**config.mk**
```make
export PLATFORM = asap7
export DESIGN_NAME = filter_frame_ctrl_flat
export DESIGN_NICKNAME = d
export VERILOG_FILES = /design/src/rtl/filter_frame_ctrl_if.sv /design/src/rtl/filter_frame_ctrl.sv /design/src/flat_wrapper.sv
export SDC_FILE = /design/constraint.sdc
export NUM_CORES = 1
export LEC_CHECK = 0
export ABC_CLOCK_PERIOD_IN_PS = 1770
export BUFFER_PORTS_ARGS = -buffer_cell BUFx2_ASAP7_75t_R
export CORE_ASPECT_RATIO = 1.75
export CORE_MARGIN = 1.2
export CORE_UTILIZATION = 40
export CORNER = WC
export CTS_BUF_LIST = BUFx8_ASAP7_75t_R
export DETAILED_ROUTE_END_ITERATION = 8
export PLACE_DENSITY = 0.61
export SLEW_MARGIN = 25
export SYNTH_ARGS = -nofsm -noshare
export SYNTH_HDL_FRONTEND = slang
export SYNTH_SLANG_ARGS = --single-unit
```
**constraint.sdc**
```tcl
# times in ps, capacitances in fF
create_clock -name clock -period 1770 [get_ports clock]
set_input_delay 354 -clock clock [delete_from_list [all_inputs] [get_ports clock]]
set_output_delay 354 -clock clock [all_outputs]
set_load 0.5 [all_outputs]
```
**src/rtl/filter_frame_ctrl_if.sv**
```systemverilog
// Handshake bundle between filter_frame_ctrl and its header source, pixel
// reader, transform unit and pixel writer.
// master: the frame controller. slave: the surrounding ports.
interface filter_frame_ctrl_if #(
   parameter int ADDR_W = 17
);
   logic              hdr_valid;
   logic              hdr_ready;
   logic [31:0]       hdr_data;
   logic              rd_req;
   logic [ADDR_W-1:0] rd_addr;
   logic              rd_ack;
   logic [7:0]        rd_data;
   logic              xf_valid;
   logic              xf_ready;
   logic [7:0]        xf_pixel;
   logic [1:0]        xf_type;
   logic              res_valid;
   logic [15:0]       res_data;
   logic              wr_valid;
   logic              wr_ready;
   logic [ADDR_W-1:0] wr_addr;
   logic [7:0]        wr_data;
   logic              wr_eol;

   modport master (
      input  hdr_valid, hdr_data, rd_ack, rd_data, xf_ready, res_valid, res_data, wr_ready,
      output hdr_ready, rd_req, rd_addr, xf_valid, xf_pixel, xf_type, wr_valid, wr_addr,
             wr_data, wr_eol
   );

   modport slave (
      output hdr_valid, hdr_data, rd_ack, rd_data, xf_ready, res_valid, res_data, wr_ready,
      input  hdr_ready, rd_req, rd_addr, xf_valid, xf_pixel, xf_type, wr_valid, wr_addr,
             wr_data, wr_eol
   );
endinterface

```
**src/rtl/filter_frame_ctrl.sv**
```systemverilog
// Frame sequencer for the intensity-equalisation filter path.
// Captures a 4-word PGM header, arms on readButton, then walks the frame
// row-major one pixel at a time: read -> transform -> saturate -> write.
// Optional macro FILTER_CTRL_SAT_EN: clamp results above 255 to 255
// (default build wraps to the low byte).
module filter_frame_ctrl #(
   parameter int WIDTH  = 320,
   parameter int HEIGHT = 320,
   parameter int ADDR_W = 17
) (
   input  logic                clock,
   input  logic                reset,
   input  logic                readButton,
   input  logic                applyFilterButton,
   input  logic [1:0]          filterType,
   filter_frame_ctrl_if.master bus,
   output logic                busy,
   output logic                done,
   output logic                error
);
   localparam int COL_W = (WIDTH  > 1) ? $clog2(WIDTH)  : 1;
   localparam int ROW_W = (HEIGHT > 1) ? $clog2(HEIGHT) : 1;
   localparam logic [COL_W-1:0] COL_LAST = COL_W'(WIDTH - 1);
   localparam logic [ROW_W-1:0] ROW_LAST = ROW_W'(HEIGHT - 1);

   typedef enum logic [3:0] {
      S_IDLE, S_HDR, S_ARMED, S_RD, S_XF, S_RES, S_WR, S_DONE, S_ERR
   } state_t;

   state_t            state, state_n;
   logic              rd_btn_q, ap_btn_q;
   logic              rd_edge, ap_edge;
   logic [1:0]        hdr_cnt;
   logic [31:0]       hdr_q [4];
   logic              hdr_acc, hdr_ok;
   logic [COL_W-1:0]  col;
   logic [ROW_W-1:0]  row;
   logic [ADDR_W-1:0] addr;
   logic [7:0]        pix_q, res_q, res_sat;
   logic [1:0]        type_q;
   logic              hdr_ready_q, rd_req_q, xf_valid_q, wr_valid_q, wr_eol_q;
   logic              last_pix;

   assign rd_edge  = readButton & ~rd_btn_q;
   assign ap_edge  = applyFilterButton & ~ap_btn_q;
   assign hdr_acc  = (state == S_HDR) && bus.hdr_valid && hdr_ready_q;
   // Word 3 (maxval) is checked straight off the bus as it is accepted.
   assign hdr_ok   = (hdr_q[1] == 32'(WIDTH)) && (hdr_q[2] == 32'(HEIGHT)) &&
                     (bus.hdr_data != 32'd0) && (bus.hdr_data <= 32'd255);
   assign last_pix = (row == ROW_LAST) && (col == COL_LAST);

   // Magic and maxval are kept for visibility only; nothing downstream reads them.
   logic unused_hdr;
   assign unused_hdr = ^{hdr_q[0], hdr_q[3]};

`ifdef FILTER_CTRL_SAT_EN
   assign res_sat = (bus.res_data > 16'd255) ? 8'hFF : bus.res_data[7:0];
`else
   assign res_sat = bus.res_data[7:0];
   logic unused_res;
   assign unused_res = ^bus.res_data[15:8];
`endif

   // State register.
   always_ff @(posedge clock or posedge reset) begin
      if (reset) state <= S_IDLE;
      else       state <= state_n;
   end

   // Next-state decode; unconsumed button edges simply fall through.
   always_comb begin
      state_n = state;
      case (state)
         S_IDLE:  if (rd_edge) state_n = S_HDR;
         S_HDR:   if (hdr_acc && hdr_cnt == 2'd3) state_n = hdr_ok ? S_ARMED : S_ERR;
         S_ARMED: if (ap_edge) state_n = S_RD;
         S_RD:    if (bus.rd_ack) state_n = S_XF;
         S_XF:    if (bus.xf_ready) state_n = S_RES;
         S_RES:   if (bus.res_valid) state_n = S_WR;
         S_WR:    if (bus.wr_ready) state_n = last_pix ? S_DONE : S_RD;
         S_DONE,
         S_ERR:   if (rd_edge) state_n = S_HDR;
         default: state_n = S_IDLE;
      endcase
   end

   // Datapath: button history, header capture, pixel counters and data latches.
   always_ff @(posedge clock or posedge reset) begin
      if (reset) begin
         rd_btn_q <= 1'b0;
         ap_btn_q <= 1'b0;
         hdr_cnt  <= '0;
         for (int i = 0; i < 4; i++) hdr_q[i] <= '0;
         col      <= '0;
         row      <= '0;
         addr     <= '0;
         pix_q    <= '0;
         res_q    <= '0;
         type_q   <= '0;
      end else begin
         rd_btn_q <= readButton;
         ap_btn_q <= applyFilterButton;
         if (state_n == S_HDR && state != S_HDR) begin
            hdr_cnt <= '0;
         end else if (hdr_acc) begin
            hdr_q[hdr_cnt] <= bus.hdr_data;
            hdr_cnt        <= hdr_cnt + 2'd1;
         end
         if (state == S_ARMED && ap_edge) begin
            type_q <= filterType;
            col    <= '0;
            row    <= '0;
            addr   <= '0;
         end
         if (state == S_RD && bus.rd_ack)     pix_q <= bus.rd_data;
         if (state == S_RES && bus.res_valid) res_q <= res_sat;
         // addr tracks row*WIDTH+col incrementally.
         if (state == S_WR && bus.wr_ready) begin
            addr <= addr + 1'b1;
            if (col == COL_LAST) begin
               col <= '0;
               row <= row + 1'b1;
            end else begin
               col <= col + 1'b1;
            end
         end
      end
   end

   // Registered control outputs, decoded from the state being entered.
   always_ff @(posedge clock or posedge reset) begin
      if (reset) begin
         hdr_ready_q <= 1'b0;
         rd_req_q    <= 1'b0;
         xf_valid_q  <= 1'b0;
         wr_valid_q  <= 1'b0;
         wr_eol_q    <= 1'b0;
         busy        <= 1'b0;
         done        <= 1'b0;
         error       <= 1'b0;
      end else begin
         hdr_ready_q <= (state_n == S_HDR);
         rd_req_q    <= (state_n == S_RD);
         xf_valid_q  <= (state_n == S_XF);
         wr_valid_q  <= (state_n == S_WR);
         wr_eol_q    <= (state_n == S_WR) && (col == COL_LAST);
         busy        <= (state_n == S_RD) || (state_n == S_XF) ||
                        (state_n == S_RES) || (state_n == S_WR);
         done        <= (state_n == S_DONE);
         error       <= (state_n == S_ERR);
      end
   end

   assign bus.hdr_ready = hdr_ready_q;
   assign bus.rd_req    = rd_req_q;
   assign bus.rd_addr   = addr;
   assign bus.xf_valid  = xf_valid_q;
   assign bus.xf_pixel  = pix_q;
   assign bus.xf_type   = type_q;
   assign bus.wr_valid  = wr_valid_q;
   assign bus.wr_addr   = addr;
   assign bus.wr_data   = res_q;
   assign bus.wr_eol    = wr_eol_q;
endmodule
```
**src/flat_wrapper.sv**
```systemverilog
// flat-port wrapper written by rule: the top's interface ports become plain ports
module filter_frame_ctrl_flat 
#(
   parameter int WIDTH  = 320,
   parameter int HEIGHT = 320,
   parameter int ADDR_W = 17
)
  (clock, reset, readButton, applyFilterButton, filterType, busy, done, error, bus_hdr_valid, bus_hdr_data, bus_rd_ack, bus_rd_data, bus_xf_ready, bus_res_valid, bus_res_data, bus_wr_ready, bus_hdr_ready, bus_rd_req, bus_rd_addr, bus_xf_valid, bus_xf_pixel, bus_xf_type, bus_wr_valid, bus_wr_addr, bus_wr_data, bus_wr_eol);
  filter_frame_ctrl_if #(.ADDR_W(ADDR_W)) bus_i ();
  input  logic clock;
  input  logic reset;
  input  logic readButton;
  input  logic applyFilterButton;
  input  logic [1:0] filterType;
  output logic busy;
  output logic done;
  output logic error;
  input wire logic [$bits(bus_i.hdr_valid)-1:0] bus_hdr_valid;
  input wire logic [$bits(bus_i.hdr_data)-1:0] bus_hdr_data;
  input wire logic [$bits(bus_i.rd_ack)-1:0] bus_rd_ack;
  input wire logic [$bits(bus_i.rd_data)-1:0] bus_rd_data;
  input wire logic [$bits(bus_i.xf_ready)-1:0] bus_xf_ready;
  input wire logic [$bits(bus_i.res_valid)-1:0] bus_res_valid;
  input wire logic [$bits(bus_i.res_data)-1:0] bus_res_data;
  input wire logic [$bits(bus_i.wr_ready)-1:0] bus_wr_ready;
  output wire logic [$bits(bus_i.hdr_ready)-1:0] bus_hdr_ready;
  output wire logic [$bits(bus_i.rd_req)-1:0] bus_rd_req;
  output wire logic [$bits(bus_i.rd_addr)-1:0] bus_rd_addr;
  output wire logic [$bits(bus_i.xf_valid)-1:0] bus_xf_valid;
  output wire logic [$bits(bus_i.xf_pixel)-1:0] bus_xf_pixel;
  output wire logic [$bits(bus_i.xf_type)-1:0] bus_xf_type;
  output wire logic [$bits(bus_i.wr_valid)-1:0] bus_wr_valid;
  output wire logic [$bits(bus_i.wr_addr)-1:0] bus_wr_addr;
  output wire logic [$bits(bus_i.wr_data)-1:0] bus_wr_data;
  output wire logic [$bits(bus_i.wr_eol)-1:0] bus_wr_eol;
  assign bus_i.hdr_valid = bus_hdr_valid;
  assign bus_i.hdr_data = bus_hdr_data;
  assign bus_i.rd_ack = bus_rd_ack;
  assign bus_i.rd_data = bus_rd_data;
  assign bus_i.xf_ready = bus_xf_ready;
  assign bus_i.res_valid = bus_res_valid;
  assign bus_i.res_data = bus_res_data;
  assign bus_i.wr_ready = bus_wr_ready;
  assign bus_hdr_ready = bus_i.hdr_ready;
  assign bus_rd_req = bus_i.rd_req;
  assign bus_rd_addr = bus_i.rd_addr;
  assign bus_xf_valid = bus_i.xf_valid;
  assign bus_xf_pixel = bus_i.xf_pixel;
  assign bus_xf_type = bus_i.xf_type;
  assign bus_wr_valid = bus_i.wr_valid;
  assign bus_wr_addr = bus_i.wr_addr;
  assign bus_wr_data = bus_i.wr_data;
  assign bus_wr_eol = bus_i.wr_eol;
  filter_frame_ctrl #(.WIDTH(WIDTH), .HEIGHT(HEIGHT), .ADDR_W(ADDR_W)) u_core (.clock(clock), .reset(reset), .readButton(readButton), .applyFilterButton(applyFilterButton), .filterType(filterType), .bus(bus_i), .busy(busy), .done(done), .error(error));
endmodule
```
==> flow_summary.ini, run 1 <==
[logic_synthesis]
synth.most_common_cell = DFFASRHQNx1
syn_avg_cell_area_um2 = 0.146
ys_top_cells_by_area = DFFASRHQNx1, OA21x2, NAND2x1
ys.flop_type = DFFASRHQNx1
synth_largest_area_cell = DFFASRHQNx1
ys_seq_area_share_pct = 53.3
synth_cells = 645
yosysWarningCount = 1
async_flop_share_pct = 100
netlist_top_cells_count = DFFASRHQNx1, NAND2x1, INVx1
synth_seq_cells = 132
synth_top_area_share_pct = 53.3
synth.distinct_cells = 28
synth_area_um2 = 94.0

[route]
m4_wirelength_um = 118
ant_nets = 0
drcViolationCount = 0
wl_m2_um = 673
vias = 6297
m3_length_um = 983
wirelength_um = 1850
drt_pre_antenna_iters = 3
wl_per_cell_um = 1.79
vias_per_cell = 6.10
drt_iter0_markers = 139

[flow_run]
drv_cap = 0

[critical_path]
start_kind = input pin
cp-startpoint = bus_wr_ready
cp_max_fo = 14
worstSetupEndpointType = flip-flop
reg2reg_setup_slack_ps = 1130
r2r_start = u_core.error
crit_type = in2reg
r2r_end = u_core.hdr_q[47]
cp.arrival_ps = 852
critical_path_required_ps = 1848
rr_worst_depth = 8
crit_end = u_core.bus.rd_addr[16]

[hold_path]
hp-class = reg2reg
whs_path_depth = 1

[global_route]
grt_pass1_vias = 6067
grtUsageTotal_pct = 7.40
grt_overflow = 0
grt_start_max_net_pins = 67
grt_pass1_wl_um = 2980

[sta]
setup_viol = 0
hold_violations = 0
fin_worst_hold_slack_ps = 93.9
max_freq_mhz = 1290
rsz0062_at_grt = no
fin_skew_ps = 6.71
final.setup.tns_ps = 0
slew_headroom_pct = 32.0
slew_viol_final = 0
fin_crit_ps = 774
tightest_slew_ps = 217
fin_crit_sh_pct = 43.7

[clock_network]
htreeDepth = 4
cts_tree = built
insertion_delay_ps = 91
cts_buffer_depth = 2
root_buffer = BUFx8
cts-buffers-inserted = 17
path_clk_slew_ps = 23
cts_setup_buffers = 0
cts_resized = 0
clock-sinks = 132
hold_buffers = 0

[status]
status = finished clean

[die]
initial_core_util_pct = 40.9
io_pins = 127
die_h_um = 22.7
die-area_um2 = 317
core_um2 = 230
die_w_um = 14.0
rows = 74

[place]
io_buffers = 118
globalplace.congestion = 0.517
hpwl_um = 1350

[finish]
fillers = 1314
finish.net_count = 939
layout-drive-gt1-share_pct = 31.3
diodes = 0
area_growth_syn_to_layout_pct = 22.2

[power]
leakage_nw = 1130
power_density_nw_per_um2 = 1810
peakVddDrop_uv = 601
routing by layer:
layer | vias up | part of all wire, % | global-route usage [%]
M1 | 2443 | - | -
M2 | 3524 | 36 | 14.7
M3 | 259 | 53 | 15.9
M4 | 71 | 6.4 | 2.83
M5 | 0 | 3.8 | 2.62
M6 | 0 | 0 | 0
M7 | - | 0 | 0
per-stage QoR:
stage | instances | worst slack, ps | util (%) | total power [mW] | cell area (um2)
final | 1033 | 996 | 50.0 | 0.208 | 115
after floorplan | 776 | 788 | - | 0.145 | 99.7
after detailed placement | 997 | 905 | 47.6 | 0.151 | 109
after CTS | 1029 | 998 | 49.5 | 0.208 | 114
after global routing | 1033 | 984 | 50.0 | 0.216 | 115
after global placement | 997 | 902 | 47.6 | 0.151 | 109
registers in the layout, indices dropped and copies added (netlist names), 2 cells and up:
name / flops
u_core.hdr_q: 64
u_core.bus.xf_pixel: 8
u_core.row: 9
u_core.bus.wr_data: 8
u_core.hdr_cnt: 2
u_core.bus.xf_type: 2
u_core.col: 9
u_core.state: 3
u_core.bus.rd_addr: 17
layout by cell type (no fill, tap or decap), types with 5 or more instances in the layout:
| master | Yosys | layout |
|---|---|---|
| AND4x1 | 25 | 25 |
| DFFASRHQNx1 | 132 | 132 |
| OR3x1 | 18 | 18 |
| AO21x1 | 28 | 28 |
| INVx2 | 0 | 8 |
| AND5x1 | 9 | 9 |
| OAI21x1 | 8 | 8 |
| NOR2x1 | 11 | 11 |
| OA211x2 | 6 | 6 |
| TIEHIx1 | 1 | 132 |
| BUFx8 | 0 | 20 |
| INVx1 | 95 | 95 |
| NAND2x1 | 97 | 97 |
| OR4x1 | 12 | 12 |
| BUFx2 | 49 | 119 |
| XNOR2x2 | 5 | 5 |
| AND3x1 | 20 | 20 |
| AND2x2 | 9 | 9 |
| OR2x2 | 5 | 5 |
| OA21x2 | 91 | 91 |
power breakdown:
group / switching [mW] / internal (mW)
clock: 0.0255 / 0.0312
combinational: 0.0212 / 0.0306
sequential: 0.0128 / 0.0857
total: 0.0595 / 0.148
cells by family (layout without fill, tap and decap cells):
kind of cell           after synthesis  after routing  share of synthesized area [%]
AO/OA/AOI/OAI                      147            147                           16.2
XOR/XNOR                             6              6                           1.02
buffers and inverters              145            254                           8.32
flip-flops                         132            132                           53.3
other                                1            132                         0.0465
AND/OR/NAND/NOR                    214            214                           21.2
final cells by class:
type | instances | area, um2 | area share, %
clock buffers | 20 | 3.50 | 3.05
clock inverters | 12 | 0.744 | 0.647
inverters | 95 | 4.20 | 3.66
multi-input cells | 367 | 36.1 | 31.4
flip-flops and latches | 132 | 50.0 | 43.6
well taps | 148 | 4.32 | 3.76
tie cells | 132 | 5.77 | 5.03
repair buffers | 127 | 10.2 | 8.90
worst min-delay path by stage:
stage	endpoint	slack, ps	startpoint
3_5_place_dp	u_core.row[3]	95	u_core.row[3]
5_1_grt	u_core.col[2]	99	u_core.col[2]
6_report	u_core.row[3]	94	u_core.row[3]
3_3_place_gp	u_core.row[3]	92	u_core.row[3]
4_1_cts	u_core.row[3]	95	u_core.row[3]
2_1_floorplan	u_core.col[2]	89	u_core.col[2]
critical path, stage by stage:
cell and delay, ps:
BUFx2 24, INVx1 15, OR4x1 118, OR4x1 85, OR3x1 71, OR4x1 81, OA211x2 57, AO21x2 40
Power figures use the tool's default switching activity.
==> inputs of run 2 (changes only) <==
Settings changed: ABC_CLOCK_PERIOD_IN_PS 1770 to 640, PLACE_DENSITY 0.61 to 0.63.
Clock period 1770 ps to 640 ps, I/O delays scaled along.
==> run 2 against run 1 <==
  * Clock power grew to 2.8 times the previous value
  * Critical path depth decreased by 1
  * Power rose to 2.8 times the previous value
  * Combinational power grew to 2.7 times the previous value
  * Cell area decreased by 0.13%
  * Die area did not move
  * Clock skew shrank 0.12 ps
  * Sequential share of layout area is 0.055 points higher
  * Hold slack got worse by 54 ps
  * Count of clock-buffer cells in the layout is 1 lower
  * Critical path type is now reg2reg
==> flow_summary.ini, run 2 (synthesis gave the netlist of run 1 again) <==
[route]
drt_iter0_markers = 195
wl_per_cell_um = 1.76
wirelength_um = 1830
drt_pre_antenna_iters = 3
vias_per_cell = 6.12
drcViolationCount = 0
ant_nets = 0
vias = 6365

[critical_path]
reg2reg_setup_slack_ps = 44
r2r_end = u_core.bus.rd_addr[16]
crit_type = reg2reg
cp_max_fo = 6
cp-startpoint = u_core.bus.rd_addr[2]
cp.arrival_ps = 684
rr_worst_depth = 7
crit_end = u_core.bus.rd_addr[16]
worstSetupEndpointType = flip-flop
start_kind = flip-flop
critical_path_required_ps = 728
r2r_start = u_core.bus.rd_addr[2]

[clock_network]
cts_resized = 0
insertion_delay_ps = 93
root_buffer = BUFx8
cts_tree = built
htreeDepth = 4
cts_setup_buffers = 0
cts-buffers-inserted = 17
cts_buffer_depth = 2
hold_buffers = 0
clock-sinks = 132
path_clk_slew_ps = 23

[global_route]
use_m3_pct = 15.9
grt_pass1_wl_um = 2970
grt_pass1_vias = 6098
grtUsageTotal_pct = 7.42
grt_overflow = 0
grt_util_m4_pct = 2.76
use_m2_pct = 14.5
top_usage_layer = M3
grt_start_max_net_pins = 71

[die]
core_um2 = 230
io_pins = 127
die-area_um2 = 317
rows = 74
initial_core_util_pct = 40.9
die_h_um = 22.7
die_w_um = 14.0

[flow_run]
drv_cap = 0

[finish]
diodes = 0
fillers = 1235
layout_common_cells = DFFASRHQNx1, TIEHIx1, BUFx2
area_growth_syn_to_layout_pct = 22.1
finish.net_count = 946
largest-register = u_core.hdr_q
seqCellArea_um2 = 50.0
layout-drive-gt1-share_pct = 32.0
largest_reg_flops = 64
post-route-util_pct = 49.9
multi_input_area_um2 = 36.1

[sta]
fin_crit_ps = 596
tightest_slew_ps = 212
layout_setup_ws_ps = 44.0
rsz0062_at_grt = no
slew_viol_final = 0
fin_crit_sh_pct = 93.1
hold_violations = 0
max_freq_mhz = 1680
final.setup.tns_ps = 0
slew_headroom_pct = 33.7
fin_skew_ps = 6.59
setup_viol = 0

[hold_path]
hp-class = in2reg

[place]
io_buffers = 118
globalplace.congestion = 0.531
placement.setup.worst_slack_ps = 45.6
hpwl_um = 1340

[power]
leakage_nw = 1120
power_density_nw_per_um2 = 5020
report.power.total_mw = 0.576
peakVddDrop_uv = 1700

[status]
status = finished clean
[run 2: cell count changes in the layout (fill, tap and decap cells not counted)]
cell,previous run,this run
INVx4,2,4
BUFx2,119,130
BUFx12f,2,0
BUFx8,20,19
INVx2,8,2
BUFx3,3,1
INVx5,0,2
BUFx16f,2,0
INVx3,2,6
INVx1,95,94
BUFx6f,0,2
[run 2: stage by stage]
step	std cells	hold WS, ps	instance area, um2
5_1_grt	1040	31.5	115
3_3_place_gp	1008	94.5	110
2_1_floorplan	776	89.1	99.7
6_report	1040	40.3	115
4_1_cts	1040	35.7	115
3_5_place_dp	1008	93.9	110
[run 2: layer usage]
metal	up-vias	share of wire [%]	routed length [um]
M5	0	4.8	88
M3	272	54	983
M2	3548	35	640
M4	88	6.4	118
M6	0	0	0
M7	-	0	0
M1	2457	-	-
[run 2: worst min path at each step]
stage	startpoint	to	cells past startpoint
floorplan	u_core.col[2]	u_core.col[2]	1
global placement	u_core.col[2]	u_core.col[2]	1
detailed placement	u_core.row[3]	u_core.row[3]	1
CTS	applyFilterButton	u_core.ap_btn_q	1
global route	applyFilterButton	u_core.ap_btn_q	1
finish	applyFilterButton	u_core.ap_btn_q	1
[run 2: power breakdown]
| part | internal, mW | switching, mW | leakage [nW] | total [mW] |
|---|---|---|---|---|
| sequential | 0.237 | 0.0345 | 334 | 0.272 |
| clock | 0.0849 | 0.0756 | 77.9 | 0.161 |
| combinational | 0.0831 | 0.0594 | 704 | 0.143 |
| total | 0.405 | 0.170 | 1120 | 0.576 |
[run 2: layout make-up]
cell class / count / area share [%]
Multi-Input combinational cell: 367 / 31.4
Inverter: 95 / 3.67
Tap cell: 148 / 3.76
Tie cell: 132 / 5.03
Timing Repair Buffer: 134 / 8.69
Sequential cell: 132 / 43.6
Clock buffer: 19 / 2.90
Clock inverter: 13 / 0.877
[run 2: worst max-delay path, stage by stage (launching register included)]
cell and delay, ps:
DFFASRHQNx1 107, OR4x1 77, OR5x1 87, OR4x1 72
OR3x1 70, OR4x1 81, OA211x2 57, AO21x2 39
